<file path="src/rtl/fmc_adc_pattern_gen_pkg.sv">
// Shared types and helpers for the FMC-ADC test-pattern generator.
package fmc_adc_pattern_pkg;

    typedef enum logic [1:0] {
        PAT_CONST = 2'b00,
        PAT_TRI   = 2'b01,
        PAT_SAW   = 2'b10,
        PAT_CNT   = 2'b11
    } t_pattern_mode;

    typedef enum logic [1:0] {
        ST_IDLE = 2'd0,
        ST_LOAD = 2'd1,
        ST_RUN  = 2'd2
    } t_pattern_state;

    // Widest supported sample; narrower builds use the low bits of each field.
    localparam int unsigned c_CFG_WIDTH = 16;

    typedef struct packed {
        t_pattern_mode          mode;
        logic                   err;
        logic [c_CFG_WIDTH-1:0] step;
        logic [c_CFG_WIDTH-1:0] lim_lo;
        logic [c_CFG_WIDTH-1:0] lim_hi;
        logic [c_CFG_WIDTH-1:0] cval;
        logic [c_CFG_WIDTH-1:0] offset;
    } t_pattern_cfg;

    typedef struct packed {
        logic               down;
        logic signed [31:0] value;
    } t_init_val;

    // Start value of channel k; a start above the upper limit is pinned there
    // and the channel begins by counting down.
    function automatic t_init_val f_clamp_init(input int lo, input int hi,
                                               input int offset, input int unsigned k);
        t_init_val r;
        int        start;
        start = lo + int'(k) * offset;
        if (start > hi) begin
            r.down  = 1'b1;
            r.value = hi;
        end else begin
            r.down  = 1'b0;
            r.value = start;
        end
        return r;
    endfunction

endpackage

</file>
<file path="src/rtl/fmc_adc_pattern_gen_if.sv">
// Configuration, strobe and sample bus of the test-pattern generator.
interface fmc_adc_pattern_gen_if #(
    parameter int unsigned g_NB_CHANNELS  = 4,
    parameter int unsigned g_SAMPLE_WIDTH = 16
);
    logic                                    enable_i;
    logic [1:0]                              mode_i;
    logic [g_SAMPLE_WIDTH-1:0]               step_i;
    logic [g_SAMPLE_WIDTH-1:0]               lim_lo_i;
    logic [g_SAMPLE_WIDTH-1:0]               lim_hi_i;
    logic [g_SAMPLE_WIDTH-1:0]               const_i;
    logic [g_SAMPLE_WIDTH-1:0]               ch_offset_i;
    logic                                    sample_en_i;
    logic [g_NB_CHANNELS*g_SAMPLE_WIDTH-1:0] data_o;
    logic                                    valid_o;
    logic [g_NB_CHANNELS-1:0]                wrap_o;
    logic                                    cfg_err_o;

    modport master (
        output enable_i, mode_i, step_i, lim_lo_i, lim_hi_i, const_i, ch_offset_i, sample_en_i,
        input  data_o, valid_o, wrap_o, cfg_err_o
    );

    modport slave (
        input  enable_i, mode_i, step_i, lim_lo_i, lim_hi_i, const_i, ch_offset_i, sample_en_i,
        output data_o, valid_o, wrap_o, cfg_err_o
    );
endinterface

</file>
<file path="src/rtl/fmc_adc_pattern_gen_chan.sv">
// One pattern channel: sample value, triangle direction and wrap pulse.
module fmc_adc_pattern_chan
    import fmc_adc_pattern_pkg::*;
#(
    parameter int unsigned g_SAMPLE_WIDTH = 16,
    parameter int unsigned g_CHAN_INDEX   = 0
) (
    input  logic                      clk_sys,
    input  logic                      rst_n,
    input  logic                      load,
    input  logic                      strobe,
    input  t_pattern_cfg              cfg,
    output logic [g_SAMPLE_WIDTH-1:0] value,
    output logic                      wrap
);
    localparam int unsigned W  = g_SAMPLE_WIDTH;
    localparam int unsigned XW = W + 2;

    logic signed [W-1:0]  lo_w, hi_w, cur_w;
    logic signed [XW-1:0] lo_x, hi_x, step_x, cur_x, sum_up, sum_dn;
    logic [W-1:0]         val_q, val_nxt;
    logic                 down_q, down_nxt, wrap_q, wrap_nxt;
    t_init_val            init_v;
    logic [31:0]          init_raw;
    logic                 cfg_unused;

    assign lo_w     = cfg.lim_lo[W-1:0];
    assign hi_w     = cfg.lim_hi[W-1:0];
    assign cur_w    = val_q;
    assign lo_x     = XW'(lo_w);
    assign hi_x     = XW'(hi_w);
    assign cur_x    = XW'(cur_w);
    assign step_x   = XW'(cfg.step[W-1:0]);
    // Two guard bits keep the sum exact so the limit compare sees the true value.
    assign sum_up   = cur_x + step_x;
    assign sum_dn   = cur_x - step_x;
    assign init_v   = f_clamp_init(int'(lo_w), int'(hi_w), int'(cfg.offset[W-1:0]), g_CHAN_INDEX);
    assign init_raw = init_v.value;
    assign cfg_unused = ^{cfg, init_raw};

    // Next value: initialise on load, advance by mode on each strobe.
    always_comb begin
        val_nxt  = val_q;
        down_nxt = down_q;
        wrap_nxt = 1'b0;
        if (load) begin
            down_nxt = 1'b0;
            case (cfg.mode)
                PAT_CONST: val_nxt = cfg.cval[W-1:0];
                PAT_CNT:   val_nxt = W'(g_CHAN_INDEX);
                default: begin
                    if (cfg.err) begin
                        val_nxt = lo_w;
                    end else begin
                        val_nxt  = init_raw[W-1:0];
                        down_nxt = init_v.down;
                    end
                end
            endcase
        end else if (strobe) begin
            if (cfg.err) begin
                val_nxt = lo_w;
            end else begin
                case (cfg.mode)
                    PAT_CONST: val_nxt = cfg.cval[W-1:0];
                    PAT_TRI: begin
                        if (!down_q) begin
                            if (sum_up >= hi_x) begin
                                val_nxt  = hi_w;
                                down_nxt = 1'b1;
                                wrap_nxt = 1'b1;
                            end else begin
                                val_nxt = sum_up[W-1:0];
                            end
                        end else begin
                            if (sum_dn <= lo_x) begin
                                val_nxt  = lo_w;
                                down_nxt = 1'b0;
                                wrap_nxt = 1'b1;
                            end else begin
                                val_nxt = sum_dn[W-1:0];
                            end
                        end
                    end
                    PAT_SAW: begin
                        if (sum_up > hi_x) begin
                            val_nxt  = lo_w;
                            wrap_nxt = 1'b1;
                        end else begin
                            val_nxt = sum_up[W-1:0];
                        end
                    end
                    default: begin
                        val_nxt  = val_q + W'(1);
                        wrap_nxt = &val_q;
                    end
                endcase
            end
        end
    end

    // Channel state register.
    always_ff @(posedge clk_sys) begin
        if (!rst_n) begin
            val_q  <= '0;
            down_q <= 1'b0;
            wrap_q <= 1'b0;
        end else begin
            val_q  <= val_nxt;
            down_q <= down_nxt;
            wrap_q <= wrap_nxt;
        end
    end

    assign value = val_q;
    assign wrap  = wrap_q;

endmodule

</file>
<file path="src/rtl/fmc_adc_pattern_gen.sv">
// Multi-channel ADC test-pattern source: run FSM, configuration latch, packing.
module fmc_adc_pattern_gen
    import fmc_adc_pattern_pkg::*;
#(
    parameter int unsigned g_NB_CHANNELS  = 4,
    parameter int unsigned g_SAMPLE_WIDTH = 16
) (
    input  logic                 sys_clk_i,
    input  logic                 sys_rst_n_i,
    fmc_adc_pattern_gen_if.slave bus
);
    localparam int unsigned W = g_SAMPLE_WIDTH;
    localparam int unsigned N = g_NB_CHANNELS;

    t_pattern_state      state_q, state_nxt;
    logic                enable_d, load, strobe, valid_q;
    t_pattern_cfg        cfg_in, cfg_q, cfg_use;
    logic signed [W-1:0] lo_s, hi_s;
    logic [N*W-1:0]      data_pack;
    logic [N-1:0]        wrap_pack;

    assign lo_s = bus.lim_lo_i;
    assign hi_s = bus.lim_hi_i;

    // Assemble the live configuration and its legality.
    always_comb begin
        cfg_in        = '0;
        cfg_in.mode   = t_pattern_mode'(bus.mode_i);
        cfg_in.step   = c_CFG_WIDTH'(bus.step_i);
        cfg_in.lim_lo = c_CFG_WIDTH'(bus.lim_lo_i);
        cfg_in.lim_hi = c_CFG_WIDTH'(bus.lim_hi_i);
        cfg_in.cval   = c_CFG_WIDTH'(bus.const_i);
        cfg_in.offset = c_CFG_WIDTH'(bus.ch_offset_i);
        cfg_in.err    = ((cfg_in.mode == PAT_TRI) || (cfg_in.mode == PAT_SAW)) &&
                        ((lo_s >= hi_s) || (bus.step_i == '0));
    end

    // Channels see the live inputs during LOAD, the latched copy otherwise.
    assign cfg_use = load ? cfg_in : cfg_q;

    // FSM state and enable edge-detect registers.
    always_ff @(posedge sys_clk_i) begin
        if (!sys_rst_n_i) begin
            state_q  <= ST_IDLE;
            enable_d <= 1'b0;
        end else begin
            state_q  <= state_nxt;
            enable_d <= bus.enable_i;
        end
    end

    // Next state plus load/strobe qualifiers.
    always_comb begin
        state_nxt = state_q;
        load      = 1'b0;
        strobe    = 1'b0;
        case (state_q)
            ST_IDLE: if (bus.enable_i && !enable_d) state_nxt = ST_LOAD;
            ST_LOAD: begin
                load      = 1'b1;
                state_nxt = ST_RUN;
            end
            ST_RUN: begin
                if (!bus.enable_i) state_nxt = ST_IDLE;
                else               strobe    = bus.sample_en_i;
            end
            default: state_nxt = ST_IDLE;
        endcase
    end

    // Configuration latch and sample-valid flag.
    always_ff @(posedge sys_clk_i) begin
        if (!sys_rst_n_i) begin
            cfg_q   <= '0;
            valid_q <= 1'b0;
        end else begin
            if (load) cfg_q <= cfg_in;
            valid_q <= strobe;
        end
    end

    for (genvar k = 0; k < N; k++) begin : g_chan
        fmc_adc_pattern_chan #(
            .g_SAMPLE_WIDTH(W),
            .g_CHAN_INDEX  (k)
        ) u_chan (
            .clk_sys(sys_clk_i),
            .rst_n  (sys_rst_n_i),
            .load   (load),
            .strobe (strobe),
            .cfg    (cfg_use),
            .value  (data_pack[k*W +: W]),
            .wrap   (wrap_pack[k])
        );
    end

    assign bus.data_o    = data_pack;
    assign bus.valid_o   = valid_q;
    assign bus.wrap_o    = wrap_pack;
    assign bus.cfg_err_o = cfg_q.err;

endmodule

</file>
<file path="src/flat_wrapper.sv">
// flat-port wrapper written by rule: the top's interface ports become plain ports
module fmc_adc_pattern_gen_flat import fmc_adc_pattern_pkg::*;
#(
    parameter int unsigned g_NB_CHANNELS  = 4,
    parameter int unsigned g_SAMPLE_WIDTH = 16
)
  (sys_clk_i, sys_rst_n_i, bus_enable_i, bus_mode_i, bus_step_i, bus_lim_lo_i, bus_lim_hi_i, bus_const_i, bus_ch_offset_i, bus_sample_en_i, bus_data_o, bus_valid_o, bus_wrap_o, bus_cfg_err_o);
  fmc_adc_pattern_gen_if #(.g_NB_CHANNELS(g_NB_CHANNELS), .g_SAMPLE_WIDTH(g_SAMPLE_WIDTH)) bus_i ();
  input  logic sys_clk_i;
  input  logic sys_rst_n_i;
  input wire logic [$bits(bus_i.enable_i)-1:0] bus_enable_i;
  input wire logic [$bits(bus_i.mode_i)-1:0] bus_mode_i;
  input wire logic [$bits(bus_i.step_i)-1:0] bus_step_i;
  input wire logic [$bits(bus_i.lim_lo_i)-1:0] bus_lim_lo_i;
  input wire logic [$bits(bus_i.lim_hi_i)-1:0] bus_lim_hi_i;
  input wire logic [$bits(bus_i.const_i)-1:0] bus_const_i;
  input wire logic [$bits(bus_i.ch_offset_i)-1:0] bus_ch_offset_i;
  input wire logic [$bits(bus_i.sample_en_i)-1:0] bus_sample_en_i;
  output wire logic [$bits(bus_i.data_o)-1:0] bus_data_o;
  output wire logic [$bits(bus_i.valid_o)-1:0] bus_valid_o;
  output wire logic [$bits(bus_i.wrap_o)-1:0] bus_wrap_o;
  output wire logic [$bits(bus_i.cfg_err_o)-1:0] bus_cfg_err_o;
  assign bus_i.enable_i = bus_enable_i;
  assign bus_i.mode_i = bus_mode_i;
  assign bus_i.step_i = bus_step_i;
  assign bus_i.lim_lo_i = bus_lim_lo_i;
  assign bus_i.lim_hi_i = bus_lim_hi_i;
  assign bus_i.const_i = bus_const_i;
  assign bus_i.ch_offset_i = bus_ch_offset_i;
  assign bus_i.sample_en_i = bus_sample_en_i;
  assign bus_data_o = bus_i.data_o;
  assign bus_valid_o = bus_i.valid_o;
  assign bus_wrap_o = bus_i.wrap_o;
  assign bus_cfg_err_o = bus_i.cfg_err_o;
  fmc_adc_pattern_gen #(.g_NB_CHANNELS(g_NB_CHANNELS), .g_SAMPLE_WIDTH(g_SAMPLE_WIDTH)) u_core (.sys_clk_i(sys_clk_i), .sys_rst_n_i(sys_rst_n_i), .bus(bus_i));
endmodule
</file>
<file path="config.mk">
export PLATFORM = ihp-sg13g2
export DESIGN_NAME = fmc_adc_pattern_gen_flat
export DESIGN_NICKNAME = d
export VERILOG_FILES = /design/src/rtl/fmc_adc_pattern_gen_pkg.sv /design/src/rtl/fmc_adc_pattern_gen_if.sv /design/src/rtl/fmc_adc_pattern_gen_chan.sv /design/src/rtl/fmc_adc_pattern_gen.sv /design/src/flat_wrapper.sv
export SDC_FILE = /design/constraint.sdc
export NUM_CORES = 1
export LEC_CHECK = 0
export BUFFER_PORTS_ARGS = -buffer_cell sg13g2_buf_2
export CORE_MARGIN = 24
export CORE_UTILIZATION = 66
export CTS_CLUSTER_SIZE = 6
export DETAILED_ROUTE_END_ITERATION = 8
export GPL_ROUTABILITY_DRIVEN = 0
export MAX_ROUTING_LAYER = Metal4
export PLACE_DENSITY = 0.84
export SLEW_MARGIN = 30
export SYNTH_ARGS = -nofsm -noshare
export SYNTH_HDL_FRONTEND = slang
export SYNTH_SLANG_ARGS = --single-unit
</file>
<file path="constraint.sdc">
create_clock -name sys_clk_i -period 4.95 [get_ports sys_clk_i]
set_input_delay 0.2475 -clock sys_clk_i [delete_from_list [all_inputs] [get_ports sys_clk_i]]
set_output_delay 0.2475 -clock sys_clk_i [all_outputs]
set_load 0.03 [all_outputs]
</file>
==> results of run 1 <==
==> state kept, by name (all words and copies together) (netlist names) <==
register                     flops
u_core.state_q                   2
u_core.g_chan.u_chan.wrap        4
u_core.g_chan.u_chan.down_q      4
u_core.bus.valid_o               1
u_core.cfg_q                    82
u_core.g_chan.u_chan.value      64
u_core.enable_d                  1
u_core.bus.cfg_err_o             1
==> power by group <==
part	switching (mW)	internal, mW
Sequential	0.0781	1.83
Clock	0.632	1.44
Combinational	2.47	1.29
==> critical path: stages (launching register included) <==
cell and delay (ns):
dfrbpq_1 0.22, nand2b_2 0.29, buf_8 0.16, buf_1 0.16, mux2_1 0.20, a221oi_1 0.34
nor2_1 0.18, a21oi_2 0.18, a221oi_1 0.12, buf_1 0.17, o21ai_1 0.28, a21oi_1 0.27
o21ai_1 0.24, nand2_1 0.10, o21ai_1 0.18, a21o_1 0.16, nand4_1 0.20, a22oi_1 0.14
o21ai_1 0.08, buf_2 0.17, buf_1 0.23, mux2_1 0.19, o21ai_1 0.07, o21ai_1 0.18
a21o_1 0.16
==> cells by family (layout without fill, tap and decap cells) <==
| kind of cell | after synthesis | in the layout | share of synthesized area |
|---|---|---|---|
| AO/OA/AOI/OAI | 1475 | 1475 | 0.254 |
| flip-flops | 159 | 159 | 0.126 |
| buffers and inverters | 983 | 984 | 0.143 |
| AND/OR/NAND/NOR | 2323 | 2323 | 0.329 |
| multiplexers | 238 | 238 | 0.0704 |
| XOR/XNOR | 327 | 327 | 0.0769 |
| other | 1 | 159 | 0.000118 |
==> what timing repair did <==
action / 4_1_cts / 5_1_grt
setup buffers: 0 / 31
gates resized for setup: 0 / 10
setup endpoints to repair: 0 / 42
hold endpoints to repair: 0 / 0
hold buffers: 0 / 0
==> how the worst min path moves through the flow <==
stage / slack [ns] / endpoint / depth (start not counted)
after floorplan: 0.29 / u_core.state_q[0]$_SDFFE_PN0P_ / 2
after global placement: 0.31 / u_core.state_q[0]$_SDFFE_PN0P_ / 2
after detailed placement: 0.30 / u_core.state_q[0]$_SDFFE_PN0P_ / 2
after CTS: 0.05 / u_core.enable_d$_SDFF_PN0_ / 2
after global routing: 0.04 / u_core.enable_d$_SDFF_PN0_ / 2
final: 0.08 / u_core.enable_d$_SDFF_PN0_ / 2
==> per-layer routing <==
| layer | global-route usage | vias to the layer above | part of all wire |
|---|---|---|---|
| Metal1 | - | 19400 | - |
| Metal2 | 0.456 | 20300 | 0.35 |
| Metal3 | 0.364 | 5871 | 0.48 |
| Metal4 | 0.0259 | 0 | 0.17 |
| Metal5 | - | - | 0 |
==> final cells by class <==
type                       count  area [um^2]
multi-input combinational   4363        45100
fill                        4953        29100
sequential                   159         7790
timing repair buffer         769         6050
clock buffer                  49         2220
tie                          159         1150
inverter                     165          900
clock inverter                 1         5.44
==> cells in the mapped netlist, drive strengths merged (37+ instances only) <==
master and instances:
and2 164, dfrbpq 159, nand2b 113, nor2 550, or2 67, and4 37
xnor2 279, and3 45, buf 818, xor2 48, nor4 99, o21ai 517
nor2b 56, nand4 109, a21o 164, a221oi 252, nor3 179, a22oi 138
nand2 599, inv 165, mux2 237, nand3 211, a21oi 404
==> through the flow <==
stage | total power, mW | instance area (um^2)
after floorplan | 4.59 | 62800
after global placement | 5.28 | 60700
after detailed placement | 5.34 | 60700
after CTS | 7.41 | 62900
after global routing | 7.91 | 63200
final | 7.74 | 63200
==> impl_metrics.json, run 1 <==
{
  "post-route-min-period_ns": 4.86,
  "place_inst": 5584,
  "antenna_cells": 0,
  "cts_max_level": 5,
  "die_w_um": 354,
  "critical_path_required_ns": 5.15,
  "tns_ns": 0,
  "drtIter0Drc": 7996,
  "fmax_mhz": 206,
  "final_cells": 5665,
  "drtPass1Iterations": 9,
  "track_usage": 0.288,
  "cp-end-kind": "flip-flop",
  "final_common_cell": "nand2_1",
  "cts_made_buffers": 49,
  "grt_pass1_vias": 39200,
  "period_share": 0.983,
  "cp-endpoint": "u_core.g_chan[0].u_chan.value[7]$_SDFFE_PN0P_",
  "skew_ns": 0.0158,
  "violations": "DRC, fanout limit",
  "fp.dieH_um": 354,
  "routed_via_density": 8.04,
  "cts_buffer_depth": 3,
  "final_util": 0.685,
  "fanout_violations": 1,
  "hp-start": "bus_enable_i",
  "setup.worst_path.start": "u_core.state_q[1]$_SDFFE_PN0P_",
  "synthCells": 5506,
  "slew_headroom": 0.719,
  "num_io_pins": 156,
  "drive_above_1_share": 0.0531,
  "cts_tree": "done",
  "irDropWorstVdd_uv": 15900,
  "wl_metal3_um": 102000,
  "r2r_setup_slack_ns": 0.09,
  "finalSetupViolations": 0,
  "yosysWarnings": 1,
  "synth.distinct_cells": 40,
  "vias": 45600,
  "hold_violations": 0,
  "outcome": "finished, violations left",
  "fp-row-count": 80,
  "critPathLaunchType": "flip-flop",
  "cp_max_fo": 8,
  "cap_violations": 0,
  "avgSynthCellArea_um2": 11.2,
  "worst-setup-path-type": "flip-flop to flip-flop",
  "critPathArrivalTime_ns": 5.07,
  "p_leak_nw": 2110,
  "r2r_end": "u_core.g_chan[0].u_chan.value[7]$_SDFFE_PN0P_",
  "clock_sinks": 159,
  "r2r-start": "u_core.state_q[1]$_SDFFE_PN0P_",
  "fin_nets": 5752,
  "cts_root_buf": "buf_16",
  "io_buffers": 155,
  "yosysSeqAreaShare": 0.126,
  "synth_top_area_share": 0.126,
  "well_tap_count": 0,
  "path_clk_slew_ns": 0.02,
  "drc_errors": 241,
  "post_drt_wl_per_cell_um": 37.5,
  "finalMaxSlewViolations": 0,
  "coreArea_um2": 92300,
  "grt_pass1_wl_um": 302000,
  "hpwl_um": 173000,
  "dp_slack_ns": 0.181,
  "syn2layout_area_growth_pct": 2.49,
  "die_area_um2": 125000,
  "grt_max_degree": 17,
  "grt-ovfl-total": 0,
  "synth_top_area_cell": "dfrbpq_1",
  "dr_wl_metal4_um": 36700,
  "synth.area.top_cells": "dfrbpq_1 13%, o21ai_1 7.6%, nand2_1 7.0%",
  "worst_slack_ns": 0.0859,
  "synthesis.area_um2": 61700,
  "hold-worst-slack_ns": 0.0827,
  "ys_ff_latch": 159,
  "tightest_slew_ns": 0.704,
  "ys.flop_type": "dfrbpq_1",
  "power_density_nw_per_um2": 122,
  "antenna_found_initial": 0,
  "worstSkewPairLatency_ns": 0.34,
  "wl_um": 213000,
  "ant_nets": 0,
  "wl_metal2_um": 74300,
  "worstHoldPathType": "input pin to flip-flop",
  "final_cell_mix": "595 x nand2_1, 567 x buf_1, 540 x nor2_1",
  "initial_utilization": 0.668,
  "worst-r2r-cell-count": 24
}
Note: power is estimated with default switching activity, not from simulation.
==> run 2: changes to the inputs <==
--- a/config.mk
+++ b/config.mk
@@ -7,12 +7,13 @@
 export LEC_CHECK = 0
 export BUFFER_PORTS_ARGS = -buffer_cell sg13g2_buf_2
 export CORE_MARGIN = 24
-export CORE_UTILIZATION = 66
+export CORE_UTILIZATION = 67
+export CTS_BUF_LIST = sg13g2_buf_8
 export CTS_CLUSTER_SIZE = 6
 export DETAILED_ROUTE_END_ITERATION = 8
 export GPL_ROUTABILITY_DRIVEN = 0
 export MAX_ROUTING_LAYER = Metal4
-export PLACE_DENSITY = 0.84
+export PLACE_DENSITY = 0.85
 export SLEW_MARGIN = 30
 export SYNTH_ARGS = -nofsm -noshare
 export SYNTH_HDL_FRONTEND = slang
==> run 2 against run 1 <==
The flow finishes with violations (fanout limit). Register-to-register slack better by 0.02 ns. Power down 11%. Largest power group unchanged. Wire length about the same.
==> impl_metrics.json, run 2 (synthesized netlist as in run 1, its figures left out) <==
{
  "outcome": "finished, violations left",
  "violations": "fanout limit",
  "tightest_slew_ns": 0.710,
  "period_share": 0.979,
  "clock_sinks": 159,
  "critical_path_required_ns": 5.17,
  "crit_family": "compound AO/OA/AOI/OAI gates",
  "crit_buf_inv": 7,
  "p_leak_nw": 2050,
  "worstHoldPathType": "input pin to flip-flop",
  "hpwl_um": 175000,
  "largest_reg_flops": 82,
  "drtPass1Iterations": 9,
  "grt-ovfl-total": 0,
  "syn2layout_area_growth_pct": 0.868,
  "slowest_delay_ns": 0.29,
  "num_io_pins": 156,
  "grt_max_degree": 17,
  "final_cell_mix": "595 x nand2_1, 571 x buf_1, 541 x nor2_1",
  "finalSetupViolations": 0,
  "critPathArrivalTime_ns": 5.07,
  "io_buffers": 155,
  "cp-end-kind": "flip-flop",
  "cp_slowest_cell": "nand2b_2",
  "drtIter0Drc": 7939,
  "slew_headroom": 0.717,
  "register_area_um2": 7790,
  "hold-worst-slack_ns": 0.140,
  "path_clk_slew_ns": 0.03,
  "cap_violations": 0,
  "skew_ns": 0.0125,
  "finalMaxSlewViolations": 0,
  "drc_errors": 0,
  "cp_max_fo": 8,
  "coreArea_um2": 90600,
  "grt_pass1_wl_um": 303000,
  "fill_cells": 4823,
  "tns_ns": 0,
  "grt_pass1_vias": 39300,
  "total_power_mw": 6.92,
  "die_area_um2": 124000,
  "final_common_cell": "nand2_1",
  "initial_utilization": 0.681,
  "post_drt_wl_per_cell_um": 37.5,
  "cts_root_buf": "buf_8",
  "routed_via_density": 8.04,
  "final_cells": 5673,
  "drive_above_1_share": 0.0540,
  "track_usage": 0.296,
  "power_density_nw_per_um2": 111,
  "fmax_mhz": 206,
  "fp-row-count": 79,
  "antenna_found_initial": 1,
  "cts_buffer_depth": 3,
  "hold_violations": 0,
  "worst-setup-path-type": "flip-flop to flip-flop",
  "place_inst": 5593,
  "post-route-min-period_ns": 4.85,
  "fp.dieH_um": 351,
  "multi_input_area_um2": 45100,
  "cpMostUsedCell": "buf_1",
  "cts_made_buffers": 49,
  "largest-register": "u_core.cfg_q",
  "fanout_violations": 1,
  "final_util": 0.687,
  "critPathLaunchType": "flip-flop",
  "die_w_um": 351,
  "wl_um": 213000,
  "ant_nets": 0,
  "fin_nets": 5758,
  "cts_tree": "done",
  "vias": 45600,
  "cts_max_level": 5,
  "worstSkewPairLatency_ns": 0.37,
  "irDropWorstVdd_uv": 3540,
  "well_tap_count": 0
}
-- run 2: cell count changes in the layout (fill, tap and decap cells not counted), moves of 4 or more --
| cell | change |
|---|---|
| buf_16 | -49 |
| buf_8 | +47 |
| buf_2 | +5 |
| buf_1 | +4 |
-- run 2: power by group --
part	internal [mW]	switching, mW	total [mW]
combinational	1.28	2.50	3.78
sequential	1.83	0.0788	1.90
clock	0.727	0.504	1.23
-- run 2: final timing paths --
check,from,cells after the start,slack (ns),end
setup reg to reg,u_core.state_q[1]$_SDFFE_PN0P_,26,0.10,u_core.g_chan[1].u_chan.value[13]$_SDFFE_PN0P_
hold / removal,sys_rst_n_i,2,0.14,u_core.cfg_q[23]$_SDFF_PN0_
setup / recovery,u_core.state_q[1]$_SDFFE_PN0P_,26,0.10,u_core.g_chan[1].u_chan.value[13]$_SDFFE_PN0P_
hold reg to reg,u_core.enable_d$_SDFF_PN0_,2,0.32,u_core.state_q[0]$_SDFFE_PN0P_
-- run 2: layout make-up --
type | count | area share
multi-input combinational | 4363 | 0.726
sequential | 159 | 0.125
timing repair buffer | 775 | 0.0975
clock buffer | 49 | 0.0186
tie | 159 | 0.0185
inverter | 165 | 0.0145
antenna | 2 | 0.000175
clock inverter | 1 | 0.0000875
-- run 2: repair_timing --
item,CTS,global route
gates resized for setup,0,14
hold buffers,0,1
setup buffers,0,27
hold endpoints to repair,0,1
setup endpoints to repair,0,45
-- run 2: per-stage QoR --
step	setup slack [ns]	cell area (um^2)
after floorplan	1.38	62800
after global routing	-0.0110	62200
final	0.103	62200
after detailed placement	0.125	60700
after CTS	0.0973	61900
after global placement	0.264	60700
-- run 2: layer usage --
layer	wire length [um]	GRT usage	part of all wire	vias to the layer above
Metal1	-	-	-	19400
Metal2	72600	0.466	0.34	20100
Metal3	101000	0.372	0.47	6073
Metal4	39100	0.0314	0.18	0
Metal5	0	-	0	-
